File: config.mk
export PLATFORM = ihp-sg13g2
export DESIGN_NAME = mem_responder_flat
export DESIGN_NICKNAME = d
export VERILOG_FILES = /design/src/rtl/mem_responder_if.sv /design/src/rtl/mem_responder.sv /design/src/flat_wrapper.sv
export SDC_FILE = /design/constraint.sdc
export NUM_CORES = 1
export LEC_CHECK = 0
export BUFFER_PORTS_ARGS = -buffer_cell sg13g2_buf_4
export CORE_ASPECT_RATIO = 0.5
export CORE_UTILIZATION = 51
export DETAILED_ROUTE_END_ITERATION = 8
export PLACE_DENSITY = 0.89
export RECOVER_POWER = 50
export SYNTH_ARGS = -nofsm -noshare
export SYNTH_HDL_FRONTEND = slang
export SYNTH_SLANG_ARGS = --single-unit
File: constraint.sdc
create_clock -name clk -period 2.71 [get_ports clk]
set_input_delay 0.542 -clock clk [delete_from_list [all_inputs] [get_ports clk]]
set_output_delay 0.542 -clock clk [all_outputs]
set_load 0.1 [all_outputs]
File: src/rtl/mem_responder_if.sv
// mem_responder_if: RAM request bus between fetch/load-store initiators and mem_responder.
//   ram_read/ram_write   level command requests from the initiator
//   ram_addr/ram_wdata   word address and write halfword, sampled on accept
//   ram_data             {hi,lo} read word, held until the next read completes
//   ram_cack             one-cycle accept pulse
//   ram_busy             command in progress
//   ram_data_ready       one-cycle read-valid / write-done pulse
interface mem_responder_if;
   logic        ram_read;
   logic        ram_write;
   logic [15:0] ram_addr;
   logic [15:0] ram_wdata;
   logic [31:0] ram_data;
   logic        ram_cack;
   logic        ram_busy;
   logic        ram_data_ready;
   modport master (
      output ram_read, ram_write, ram_addr, ram_wdata,
      input  ram_data, ram_cack, ram_busy, ram_data_ready
   );
   modport slave (
      input  ram_read, ram_write, ram_addr, ram_wdata,
      output ram_data, ram_cack, ram_busy, ram_data_ready
   );
endinterface

File: src/rtl/mem_responder.sv
// mem_responder: serves one RAM read/write command at a time on a 16-bit asynchronous SRAM.
//   clk, rst      posedge clock, asynchronous active-high reset
//   bus           slave side of the RAM request bus
//   sram_addr     17-bit halfword address
//   sram_dq_in    SRAM read data
//   sram_dq_out   SRAM write data
//   sram_oe       output enable, active-high
//   sram_we       write enable, active-high
// A read is two halfword accesses (lo at even, hi at odd halfword); a write is one
// access to the even halfword. Each access is held for WAIT_STATES+1 cycles.
module mem_responder #(
   parameter int WAIT_STATES = 1
) (
   input  logic                  clk,
   input  logic                  rst,
   mem_responder_if.slave        bus,
   output logic [16:0]           sram_addr,
   input  logic [15:0]           sram_dq_in,
   output logic [15:0]           sram_dq_out,
   output logic                  sram_oe,
   output logic                  sram_we
);
   localparam logic [3:0] WS = 4'(WAIT_STATES);
   typedef enum logic [1:0] {IDLE, RD_LO, RD_HI, WR} state_t;
   state_t      state_q, state_d;
   logic [3:0]  cnt_q, cnt_d;
   logic [15:0] lo_q, lo_d;
   logic [31:0] data_q, data_d;
   logic        cack_q, cack_d;
   logic        busy_q, busy_d;
   logic        rdy_q, rdy_d;
   logic [16:0] addr_q, addr_d;
   logic [15:0] dq_out_q, dq_out_d;
   logic        oe_q, oe_d;
   logic        we_q, we_d;
   logic        done;
   always_comb begin
      state_d  = state_q;
      cnt_d    = cnt_q + 4'd1;
      lo_d     = lo_q;
      data_d   = data_q;
      cack_d   = 1'b0;
      busy_d   = busy_q;
      rdy_d    = 1'b0;
      addr_d   = addr_q;
      dq_out_d = dq_out_q;
      oe_d     = oe_q;
      we_d     = we_q;
      done     = cnt_q == WS;
      case (state_q)
         IDLE: begin
            cnt_d = cnt_q;
            // read has priority; a simultaneous write is left unacked for retry
            if (bus.ram_read || bus.ram_write) begin
               state_d  = bus.ram_read ? RD_LO : WR;
               cnt_d    = '0;
               cack_d   = 1'b1;
               busy_d   = 1'b1;
               addr_d   = {bus.ram_addr, 1'b0};
               dq_out_d = bus.ram_read ? dq_out_q : bus.ram_wdata;
               oe_d     = bus.ram_read;
               we_d     = !bus.ram_read;
            end
         end
         RD_LO: if (done) begin
            lo_d    = sram_dq_in;
            state_d = RD_HI;
            cnt_d   = '0;
            addr_d  = {addr_q[16:1], 1'b1};
         end
         RD_HI, WR: if (done) begin
            data_d  = state_q == RD_HI ? {sram_dq_in, lo_q} : data_q;
            rdy_d   = 1'b1;
            busy_d  = 1'b0;
            state_d = IDLE;
            oe_d    = 1'b0;
            we_d    = 1'b0;
         end
         default: state_d = IDLE;
      endcase
   end
   always_ff @(posedge clk or posedge rst) begin
      if (rst) begin
         state_q  <= IDLE;
         cnt_q    <= '0;
         lo_q     <= '0;
         data_q   <= '0;
         cack_q   <= 1'b0;
         busy_q   <= 1'b0;
         rdy_q    <= 1'b0;
         addr_q   <= '0;
         dq_out_q <= '0;
         oe_q     <= 1'b0;
         we_q     <= 1'b0;
      end else begin
         state_q  <= state_d;
         cnt_q    <= cnt_d;
         lo_q     <= lo_d;
         data_q   <= data_d;
         cack_q   <= cack_d;
         busy_q   <= busy_d;
         rdy_q    <= rdy_d;
         addr_q   <= addr_d;
         dq_out_q <= dq_out_d;
         oe_q     <= oe_d;
         we_q     <= we_d;
      end
   end
   assign bus.ram_data       = data_q;
   assign bus.ram_cack       = cack_q;
   assign bus.ram_busy       = busy_q;
   assign bus.ram_data_ready = rdy_q;
   assign sram_addr          = addr_q;
   assign sram_dq_out        = dq_out_q;
   assign sram_oe            = oe_q;
   assign sram_we            = we_q;
endmodule

File: src/flat_wrapper.sv
// flat-port wrapper written by rule: the top's interface ports become plain ports
module mem_responder_flat 
#(
   parameter int WAIT_STATES = 1
)
  (clk, rst, sram_addr, sram_dq_in, sram_dq_out, sram_oe, sram_we, bus_ram_read, bus_ram_write, bus_ram_addr, bus_ram_wdata, bus_ram_data, bus_ram_cack, bus_ram_busy, bus_ram_data_ready);
  mem_responder_if bus_i ();
  input  logic clk;
  input  logic rst;
  output logic [16:0] sram_addr;
  input  logic [15:0] sram_dq_in;
  output logic [15:0] sram_dq_out;
  output logic sram_oe;
  output logic sram_we;
  input wire logic [$bits(bus_i.ram_read)-1:0] bus_ram_read;
  input wire logic [$bits(bus_i.ram_write)-1:0] bus_ram_write;
  input wire logic [$bits(bus_i.ram_addr)-1:0] bus_ram_addr;
  input wire logic [$bits(bus_i.ram_wdata)-1:0] bus_ram_wdata;
  output wire logic [$bits(bus_i.ram_data)-1:0] bus_ram_data;
  output wire logic [$bits(bus_i.ram_cack)-1:0] bus_ram_cack;
  output wire logic [$bits(bus_i.ram_busy)-1:0] bus_ram_busy;
  output wire logic [$bits(bus_i.ram_data_ready)-1:0] bus_ram_data_ready;
  assign bus_i.ram_read = bus_ram_read;
  assign bus_i.ram_write = bus_ram_write;
  assign bus_i.ram_addr = bus_ram_addr;
  assign bus_i.ram_wdata = bus_ram_wdata;
  assign bus_ram_data = bus_i.ram_data;
  assign bus_ram_cack = bus_i.ram_cack;
  assign bus_ram_busy = bus_i.ram_busy;
  assign bus_ram_data_ready = bus_i.ram_data_ready;
  mem_responder #(.WAIT_STATES(WAIT_STATES)) u_core (.clk(clk), .rst(rst), .bus(bus_i), .sram_addr(sram_addr), .sram_dq_in(sram_dq_in), .sram_dq_out(sram_dq_out), .sram_oe(sram_oe), .sram_we(sram_we));
endmodule
# After elaboration in Yosys (flattened, before gate mapping)
# Cells that the tools add are included.
[classes]
n_addsub = 1
eq_ne = 7
mux = 22
bitwise_logic = 2
reduce_logical = 13
[op_table]
columns = ["operator", "count"]
rows = [
  ["case mux 17 bit (2 select lines)", 1],
  ["AND reduction 3 bit", 6],
  ["two-way mux 17 bit", 1],
  ["two-way mux 1 bit", 9],
  ["two-way mux 2 bit", 4],
  ["two-way mux 4 bit", 2],
  ["case mux 4 bit (2 select lines)", 1],
  ["!= test 2 x 1 -> 1 bit (second input constant)", 3],
  ["case mux 1 bit (2 select lines)", 3],
  ["case mux 2 bit (3 select lines)", 1],
  ["adder 4 x 1 -> 4 bit (second input constant)", 1],
  ["equality test 2 bit (second input constant)", 2],
  ["equality test 4 x 1 -> 1 bit (second input constant)", 1],
  ["nonzero test 2 bit", 2],
  ["equality test 2 x 1 -> 1 bit (second input constant)", 1],
  ["zero test 2 bit", 1],
  ["NOT 1 bit", 2],
  ["AND reduction 2 bit", 1],
  ["OR reduction 2 bit", 1],
  ["zero test 1 bit", 1],
  ["logical OR 1 bit", 1],
]
[word_totals]
register_bits = 92
in_bits = 52
out_inout_bits = 70
elab_cells = 57

# Longest topological paths before layout
# Gate-level depths: netlist of the first run.
[logic_depth]
ltp_word = 4
depth_mapped = 6
depth_no_buf = 3

# Least setup slack after synthesis of the first run
# No wires, ideal clock.
[synth_path]
kind = "in2reg"
startpoint = "input port bus_ram_read"
endpoint = "register u_core.dq_out_q[0] (netlist: u_core.sram_dq_out[0])"
setup_time_ps = 126
t_arrival_ps = 961
slack_ps = 1623
cell_stages = 4
n_path_buf = 2
path_cell_list = "nand3b_1 buf_4 buf_8 mux2_1"
[synth_via]
elab_chain_len = 2
[synth_rtl]
columns = ["item", "line_no", "text"]
rows = [
  ["start: declaration", "flat_wrapper.sv:15", "input wire logic [$bits(bus_i.ram_read)-1:0] bus_ram_read;"],
  ["logical OR 1 bit / NOT 1 bit (equally long branches)", "-", ""],
  ["AND reduction 3 bit (no line) *", "-", ""],
  ["end signal: assignment", "mem_responder.sv:104", "dq_out_q <= dq_out_d;"],
  ["end: declaration", "mem_responder.sv:33", "logic [15:0] dq_out_q, dq_out_d;"],
]
# Every way passes the cells marked *; elsewhere a longest branch is shown, timed or not.
# A chain may end at the register's enable or synchronous reset.

# Worst setup path after layout of the first run
[layout_path]
startpoint = "register u_core.state_q[1]"
endpoint = "register u_core.addr_q[4] (netlist: u_core.sram_addr[4])"
[layout_via]
elab_chain_len = 3
[layout_rtl]
columns = ["item", "line_no", "text"]
rows = [
  ["start: declaration", "mem_responder.sv:25", "state_t state_q, state_d;"],
  ["start signal: assignment", "mem_responder.sv:96", "state_q <= state_d;"],
  ["equality test 2 x 1 -> 1 bit", "mem_responder.sv:50", "case (state_q)"],
  ["NOT 1 bit (no line)", "-", ""],
  ["AND reduction 3 bit (no line) *", "-", ""],
  ["end signal: assignment", "mem_responder.sv:103", "addr_q <= addr_d;"],
  ["end: declaration", "mem_responder.sv:32", "logic [16:0] addr_q, addr_d;"],
]
# Marks and branches as above.

==> impl_metrics.ini, run 1 <==
[finish]
fin_area_um2 = 8827
nets = 436
instances_no_fill = 386
fin_util_pct = 68.95
antenna_cells = 0
fillers = 497
area_growth_syn_to_layout_pct = 31.91
drive_gt1_share_pct = 25.39

[clocking]
htreeDepth = 4
root_buffer = buf_8
ctsResizeCount = 0
cts_buffers = 17
cts_hold_buf = 0
cts_setup_buffers = 0
path_clk_slew_ps = 30
clk_path_buf_depth = 2
cts_tree = done
clk_latency_ps = 290
clock_sinks = 92

[timing]
finalWorstSetupSlack_ps = 974.9
slew_headroom_pct = 82.27
grt_setup_unrepaired = false
drv_fanout = 1
fin_crit_sh_pct = 64.03
slew_viol_final = 0
setup_viol = 0
hold_viol = 0
final.setup.tns_ps = 0
skew_ps = 5.945
fmax_mhz = 576.3
min_period_ps = 1735
worst_slew_pin_slew_ps = 444.5

[place]
place_area_um2 = 8355
dpl.hpwl_um = 9758
gp_congestion = 0.5705
port_buffers = 121
preCtsSetupSlack_ps = 1097
place_inst = 365

[critical_path]
r2r_cells = 6
worstPathRequired_ps = 2890
worst_path_largest_cell_delay_ps = 310
crit_arrival_ps = 1910
critical_path_class = flip-flop to flip-flop
path_max_fanout = 8
crit_chain = buf_1, nor2_1, nor2b_1, buf_1, buf_1, mux2_1
cpMostUsedCell = buf_1
end_kind = flip-flop
cp-start-kind = flip-flop
reg2reg_to = u_core.sram_addr[4]$_DFFE_PP0P_
cp_slowest_cell = nor2b_1
rrSetupSlack_ps = 970
regToRegStartpoint = u_core.state_q[1]$_DFFE_PP0P_

[hold_path]
hold_path_class = flip-flop to flip-flop
worstHoldStart = u_core.bus.ram_busy$_DFFE_PP0P_
whs_path_depth = 1
hold_path_end = u_core.bus.ram_busy$_DFFE_PP0P_

[global_routing]
grt_pass1_wl_um = 19610
grt_overflow = 0
grt_max_degree = 17
grt_pass1_vias = 2560
grt.total_usage_pct = 7.753
antenna_found_initial = 0

[outcome]
violations = max-fanout violations
outcome = finished with violations

[logic_synthesis]
yosys_warnings = 1
synth_nets = 282
synthCells = 230
synth_area_per_cell_um2 = 29.09
netlist_area_um2 = 6692
ys_seq_area_share_pct = 67.35
ys_seq_elements = 92
ys_types = 26

[detailed_routing]
ant_nets = 0
vias = 2340
dr.pass1.iters = 4
routedWlPerCell_um = 33.59
drcViolationCount = 0
wl_um = 12970
drt_iter0_markers = 143
avgViaCountPerCell = 6.062

[flow_run]
maxCapViolCount = 0

[power_and_ir_drop]
leakagePower_nw = 340.7
power_density_nw_per_um2 = 826.9
cell_internal_pwr_mw = 4.465
p_comb_share_pct = 41.0
switching_share_pct = 38.81
netSwitchingPower_mw = 2.833
vdd_drop_max_mv = 8.103
clock_power_share_pct = 17.7
power.share.sequential_pct = 41.3

[floorplanning]
die-area_um2 = 22850
nWellTaps = 0
fp.dieW_um = 197.0
die_h_um = 116.0
core_area_um2 = 12800
start_util_pct = 52.27
row_count = 21
ios = 122
==> placed cells by master, fill, tap and decap left out <==
master         netlist  routed
dfrbpq_1            92      92
mux2_1              82      82
buf_4                4      81
buf_1                0      64
buf_16               3      16
inv_1                5       9
o21ai_1              8       8
nand2b_1             3       4
nand2_1              4       4
nor2b_1              1       3
nor2_1               2       3
nand3_1              3       3
a21o_1               3       3
a21oi_1              3       3
nor3_1               2       2
nand4_1              1       1
or2_1                1       1
or4_1                1       1
nand3b_1             1       1
xor2_1               1       1
nor4_1               1       1
and2_1               1       1
buf_8                3       1
dlygate4sd2_1        0       1
==> metal layers <==
metal	global-route usage, %	up-vias	part of all wire, %	wire length, um
Metal4	0	0	1.0	131
Metal3	9.989	30	36	4719
Metal5	0	-	0	0
Metal1	-	1194	-	-
Metal2	22.51	1116	63	8114
==> Yosys cell counts <==
master    instances  area (um^2)
mux2_1           82         1488
xor2_1            1        14.52
nand2_1           4        29.03
buf_2             1        9.072
and2_1            1        9.072
nand4_1           1        10.89
nand2b_1          3        27.22
buf_16            3        136.1
nor2b_2           2        25.40
a21oi_1           3        27.22
nand3b_1          1        12.70
nor3_1            2        18.14
nand2b_2          1        14.52
nor2b_1           1        9.072
or2_1             1        9.072
or4_1             1        14.52
a21o_1            3        38.10
buf_4             4        58.06
nor2_1            2        14.52
dfrbpq_1         92         4507
o21ai_1           8        72.58
nor2_2            1        10.89
inv_1             5        27.22
buf_8             3        70.76
nor4_1            1        10.89
nand3_1           3        27.22
==> worst max-delay path by stage <==
stage | from | to | slack, ps | depth (start not counted)
floorplan | rst | u_core.bus.ram_busy$_DFFE_PP0P_ | 370 | 1
global placement | rst | u_core.sram_dq_out[7]$_DFFE_PP0P_ | 1150 | 5
detailed placement | rst | u_core.bus.ram_data[0]$_DFFE_PP0P_ | 1100 | 5
CTS | u_core.state_q[1]$_DFFE_PP0P_ | u_core.sram_addr[4]$_DFFE_PP0P_ | 1180 | 6
global route | u_core.state_q[1]$_DFFE_PP0P_ | u_core.sram_addr[4]$_DFFE_PP0P_ | 840 | 6
finish | u_core.state_q[1]$_DFFE_PP0P_ | u_core.sram_addr[4]$_DFFE_PP0P_ | 970 | 6
==> metrics by stage <==
| step | total power, mW | hold slack, ps |
|---|---|---|
| final | 7.299 | 311.0 |
| after CTS | 7.569 | 310.4 |
| after global routing | 7.525 | 311.5 |
| after detailed placement | 6.228 | 307.3 |
| after floorplan | 5.418 | 290.2 |
| after global placement | 6.164 | 304.9 |
==> cells by family (layout without fill, tap and decap cells) <==
group	Yosys count	count (layout)	share of synthesized area [%]
multiplexers	82	82	22.23
AND/OR/NAND/NOR	25	25	3.633
AO/OA/AOI/OAI	14	14	2.061
buffers and inverters	16	172	4.501
XOR/XNOR	1	1	0.2169
flip-flops	92	92	67.35
==> worst max-delay path: cells and delay by family (launching register included) <==
family,cells,cell delay (ps)
buffers and inverters,3,640
AND/OR/NAND/NOR,2,580
flip-flops,1,170
multiplexers,1,210
==> registers in the layout, summed over array words and instances (netlist names) <==
name,count
u_core.state_q,2
u_core.bus.ram_busy,1
u_core.bus.ram_cack,1
u_core.bus.ram_data_ready,1
u_core.sram_oe,1
u_core.cnt_q,4
u_core.sram_we,1
u_core.bus.ram_data,32
u_core.sram_dq_out,16
u_core.lo_q,16
u_core.sram_addr,17
==> power groups by stage <==
| stage | combinational (mW) | clock, mW | sequential (mW) |
|---|---|---|---|
| floorplan | 0.722 | 0 | 4.70 |
| finish | 2.99 | 1.29 | 3.01 |
| detailed placement | 3.18 | 0 | 3.05 |
| CTS | 3.22 | 1.31 | 3.04 |
| global placement | 3.14 | 0 | 3.02 |
| global route | 3.10 | 1.36 | 3.07 |
==> final cells by class <==
type	instances	area, um^2	area share, %
clock buffers	17	749.3	8.489
clock inverters	4	21.77	0.2467
flip-flops and latches	92	4507	51.06
inverters	5	27.22	0.3083
repair buffers	146	1655	18.75
multi-input cells	122	1867	21.15
No activity file was read; power rests on OpenSTA's default activity.
==> inputs of run 2 (changes only) <==
--- a/config.mk
+++ b/config.mk
@@ -7,9 +7,9 @@
 export LEC_CHECK = 0
 export BUFFER_PORTS_ARGS = -buffer_cell sg13g2_buf_4
 export CORE_ASPECT_RATIO = 0.5
-export CORE_UTILIZATION = 51
+export CORE_UTILIZATION = 46
 export DETAILED_ROUTE_END_ITERATION = 8
-export PLACE_DENSITY = 0.89
+export PLACE_DENSITY = 0.85
 export RECOVER_POWER = 50
 export SYNTH_ARGS = -nofsm -noshare
 export SYNTH_HDL_FRONTEND = slang
==> constraint.sdc (replaced) <==
create_clock -name clk -period 1.45 [get_ports clk]
set_input_delay 0.29 -clock clk [delete_from_list [all_inputs] [get_ports clk]]
set_output_delay 0.29 -clock clk [all_outputs]
set_load 0.1 [all_outputs]
==> run 2 against run 1 <==
Net effect:
- the flow still finishes with violations (max-fanout violations)
- largest cell class unchanged
- critical endpoint is now u_core.sram_addr[1]$_DFFE_PP0P_
- power increased by 87%
- non-clock buffer count increased by 4
- wire length decreased by 4.2%
- largest power group is now combinational logic
- flip-flop and latch count did not move
- cell count grew 1.0%
- die area is 8.2% higher
==> impl_metrics.ini, run 2 (synthesized netlist as in run 1, its figures left out) <==
[place]
preCtsSetupSlack_ps = 197.6
port_buffers = 121
place_inst = 369
gp_congestion = 0.5507
dpl.hpwl_um = 10020

[detailed_routing]
drt_iter0_markers = 122
dr.pass1.iters = 4
drcViolationCount = 0
vias = 2258
ant_nets = 0
wl_um = 12420
routedWlPerCell_um = 31.85
avgViaCountPerCell = 5.790

[clocking]
cts_tree = done
clk_latency_ps = 290
clock_sinks = 92
cts_setup_buffers = 0
cts_buffers = 17
clk_path_buf_depth = 2
htreeDepth = 4
cts_hold_buf = 0
root_buffer = buf_8
path_clk_slew_ps = 30
ctsResizeCount = 0

[finish]
layout_commonest_cell = dfrbpq_1
instances_no_fill = 390
layout_common_cells = 92 x dfrbpq_1, 90 x buf_4, 82 x mux2_1, 56 x buf_1, 16 x buf_16
area_growth_syn_to_layout_pct = 33.54
antenna_cells = 0
drive_gt1_share_pct = 28.72
largest_reg_flops = 32
nets = 440

[floorplanning]
ios = 122
start_util_pct = 47.35
fp.dieW_um = 205.6
die_h_um = 120.3
nWellTaps = 0
core_area_um2 = 14130
die-area_um2 = 24730
row_count = 22

[timing]
slew_viol_final = 0
skew_ps = 4.792
slew_headroom_pct = 82.26
min_period_ps = 1320
drv_fanout = 1
fmax_mhz = 757.3
setup_viol = 0
finalWorstSetupSlack_ps = 129.6
hold_viol = 0
final.setup.tns_ps = 0
fin_crit_sh_pct = 91.06
grt_setup_unrepaired = false
worst_slew_pin_slew_ps = 444.9
whs_ps = 191.5

[critical_path]
critical_path_class = flip-flop to flip-flop
crit_arrival_ps = 1490
end_kind = flip-flop
r2r_cells = 4
cp-startpoint = u_core.state_q[0]$_DFFE_PP0P_
path_max_fanout = 8
regToRegStartpoint = u_core.state_q[0]$_DFFE_PP0P_
reg2reg_to = u_core.sram_addr[1]$_DFFE_PP0P_
worstPathRequired_ps = 1620
cp-start-kind = flip-flop
rrSetupSlack_ps = 130
critical_path.endpoint = u_core.sram_addr[1]$_DFFE_PP0P_

[hold_path]
hold_path_class = input port to flip-flop
whs_path_depth = 2

[global_routing]
grt_pass1_vias = 2570
grt_overflow = 0
grt_use_metal4_pct = 0.2623
antenna_found_initial = 0
grt_max_degree = 17
use_metal2_pct = 19.00
busiest_layer = Metal2
grt.total_usage_pct = 6.780
grt_use_metal3_pct = 9.205
grt_pass1_wl_um = 18780

[power_and_ir_drop]
vdd_drop_max_mv = 13.08
power_density_nw_per_um2 = 1531
leakagePower_nw = 419.5
power_mw = 13.68

[outcome]
violations = max-fanout violations
outcome = finished with violations

[flow_run]
maxCapViolCount = 0
run 2: changes by cell type in the layout (fill, tap and decap cells not counted):
cell / previous run / this run
buf_1: 64 / 56
nor2b_1: 3 / 2
buf_4: 81 / 90
nor2b_2: 0 / 1
nand2b_2: 0 / 1
buf_2: 0 / 3
nand2b_1: 4 / 3
run 2: cell type report:
type / instances / area (um^2)
fillers: 604 / 5195
multi-input cells: 122 / 1876
clock buffers: 17 / 749.3
flip-flops and latches: 92 / 4507
clock inverters: 4 / 21.77
repair buffers: 150 / 1755
inverters: 5 / 27.22
run 2: power by group:
| group | switching, mW | internal, mW | total (mW) |
|---|---|---|---|
| logic | 4.02 | 1.63 | 5.65 |
| registers | 0.476 | 5.16 | 5.64 |
| clock network | 0.739 | 1.66 | 2.40 |
| total | 5.23 | 8.44 | 13.7 |
run 2: worst min path at each step:
stage	startpoint	endpoint	slack, ps
after floorplan	u_core.cnt_q[3]$_DFFE_PP0P_	u_core.cnt_q[3]$_DFFE_PP0P_	290
after global placement	u_core.sram_addr[0]$_DFFE_PP0P_	u_core.sram_addr[0]$_DFFE_PP0P_	300
after detailed placement	u_core.lo_q[11]$_DFFE_PP0P_	u_core.bus.ram_data[11]$_DFFE_PP0P_	310
after CTS	bus_ram_addr[4]	u_core.sram_addr[5]$_DFFE_PP0P_	170
after global routing	bus_ram_wdata[13]	u_core.sram_dq_out[13]$_DFFE_PP0P_	170
final	bus_ram_addr[4]	u_core.sram_addr[5]$_DFFE_PP0P_	190
run 2: metal layers:
metal	wire, um	up-vias
Metal5	0	-
Metal4	195	0
Metal3	4422	29
Metal2	7804	1031
Metal1	-	1198
run 2: metrics by stage:
stage / area, um^2 / utilization [%]
after global routing: 8936 / 63.24
after floorplan: 6693 / -
final: 8936 / 63.24
after global placement: 8401 / 59.45
after CTS: 9172 / 64.91
after detailed placement: 8401 / 59.45
run 2: critical path, stage by stage, from the launching register on:
cell,delay [ps]
dfrbpq_1,220
nor2_1,280
nor2b_2,310
buf_2,210
mux2_1,190
==> inputs of run 3 (changes only) <==
--- a/config.mk
+++ b/config.mk
@@ -9,7 +9,7 @@
 export CORE_ASPECT_RATIO = 0.5
 export CORE_UTILIZATION = 46
 export DETAILED_ROUTE_END_ITERATION = 8
-export PLACE_DENSITY = 0.85
+export PLACE_DENSITY = 0.8
 export RECOVER_POWER = 50
 export SYNTH_ARGS = -nofsm -noshare
 export SYNTH_HDL_FRONTEND = slang
==> run 3 against run 2 <==
Net effect:
- the flow still finishes with violations (max-fanout violations)
- via count increased by 0.93%
- sequential power is essentially flat
- register-to-register slack gained 40 ps
- largest cell class unchanged
- cell count increased by 0.51%
- critical path depth unchanged
- wire length is 5.3% lower
- utilization increased by 0.27 points
==> impl_metrics.ini, run 3 (synthesized netlist as in run 1, its figures left out) <==
[timing]
min_period_ps = 1276
worst_slew_pin_slew_ps = 442.3
fin_crit_sh_pct = 87.99
skew_ps = 3.861
hold_viol = 0
slew_headroom_pct = 82.36
grt_setup_unrepaired = false
whs_ps = 188.3
slew_viol_final = 0
drv_fanout = 1
final.setup.tns_ps = 0
fmax_mhz = 783.7
setup_viol = 0

[floorplanning]
row_count = 22
ios = 122
start_util_pct = 47.35
fp.dieW_um = 205.6
core_area_um2 = 14130
die-area_um2 = 24730
die_h_um = 120.3
nWellTaps = 0

[finish]
layout_commonest_cell = buf_4
antenna_cells = 0
fin_area_um2 = 8974
largest_reg_flops = 32
drive_gt1_share_pct = 29.34
nets = 442
area_growth_syn_to_layout_pct = 34.11
layout_common_cells = 93 x buf_4, 92 x dfrbpq_1, 82 x mux2_1, 56 x buf_1, 16 x buf_16

[detailed_routing]
ant_nets = 0
drt_iter0_markers = 115
wl_um = 11760
dr_wl_metal3_um = 4243
dr.pass1.iters = 4
vias = 2279
drcViolationCount = 0
metal4WireLength_um = 42
routedWlPerCell_um = 30.01
avgViaCountPerCell = 5.814
wl_metal2_um = 7470

[critical_path]
cp-start-kind = flip-flop
worst_path_largest_cell_delay_ps = 310
end_kind = flip-flop
worstPathRequired_ps = 1620
crit_chain = nor2_1, nand3b_1, buf_2, mux2_1
crit_arrival_ps = 1450
critical_path_class = flip-flop to flip-flop
critPathBufInv = 1
critPathTopFamily = simple AND/OR/NAND/NOR gates
path_max_fanout = 8
cp_slowest_cell = nand3b_1

[clocking]
ctsResizeCount = 0
clk_latency_ps = 290
clock_sinks = 92
htreeDepth = 4
root_buffer = buf_8
path_clk_slew_ps = 30
cts_setup_buffers = 0
cts_tree = done
clk_path_buf_depth = 2
cts_hold_buf = 0
cts_buffers = 17

[place]
gp_congestion = 0.5572
dpl.hpwl_um = 9547
place_area_um2 = 8417
port_buffers = 121

[power_and_ir_drop]
leakagePower_nw = 408.3
vdd_drop_max_mv = 10.44
power_mw = 13.68
power_density_nw_per_um2 = 1524

[global_routing]
grt.total_usage_pct = 6.668
grt_overflow = 0
grt_max_degree = 17
grt_pass1_vias = 2547
grt_pass1_wl_um = 18420
antenna_found_initial = 0

[outcome]
violations = max-fanout violations
outcome = finished with violations

[hold_path]
hold_path_class = input port to flip-flop

[flow_run]
maxCapViolCount = 0
## run 3: cell count changes in the layout (fill, tap and decap cells not counted)
cell / delta
buf_4: +3
nor2b_2: +1
nor2b_1: -1
buf_2: -1
## run 3: path summary, 6_finish.rpt
check,from,to,slack [ps],cells after the start
max in group asynchronous,rst,u_core.sram_dq_out[10]$_DFFE_PP0P_,520,4
worst max register to register,u_core.state_q[0]$_DFFE_PP0P_,u_core.sram_dq_out[11]$_DFFE_PP0P_,170,4
worst min register to register,u_core.sram_addr[0]$_DFFE_PP0P_,u_core.sram_addr[0]$_DFFE_PP0P_,310,2
worst min-delay path,bus_ram_wdata[14],u_core.sram_dq_out[14]$_DFFE_PP0P_,190,2
worst max-delay path,u_core.state_q[0]$_DFFE_PP0P_,u_core.sram_dq_out[11]$_DFFE_PP0P_,170,4
min in group asynchronous,rst,u_core.bus.ram_data[10]$_DFFE_PP0P_,410,2
## run 3: report_power, final
| group | switching [mW] | internal (mW) |
|---|---|---|
| Sequential | 0.469 | 5.16 |
| Combinational | 4.00 | 1.65 |
| Clock | 0.739 | 1.66 |
## run 3: worst reg2reg max path: stages, from the launching register on
cell and delay, ps:
dfrbpq_1 220, nor2_1 260, nand3b_1 310, buf_2 210, mux2_1 160
## run 3: routing by layer
metal / global-route usage (%) / share of wire [%]
Metal2: 19.00 / 63
Metal4: 0 / 0.36
Metal5: 0 / 0.060
Metal3: 9.010 / 36
## run 3: final cells by class
| class | count | area (um^2) |
|---|---|---|
| fillers | 646 | 5157 |
| flip-flops and latches | 92 | 4507 |
| multi-input cells | 122 | 1880 |
| repair buffers | 152 | 1789 |
| clock buffers | 17 | 749.3 |
| inverters | 5 | 27.22 |
| clock inverters | 4 | 21.77 |
## run 3: stage by stage
step	setup slack [ps]	utilization [%]	instances
final	174.1	63.51	392
after global placement	289.7	59.57	371
after global routing	93.81	63.51	392
after CTS	214.5	65.02	392
after detailed placement	237.4	59.57	371
after floorplan	149.0	-	230
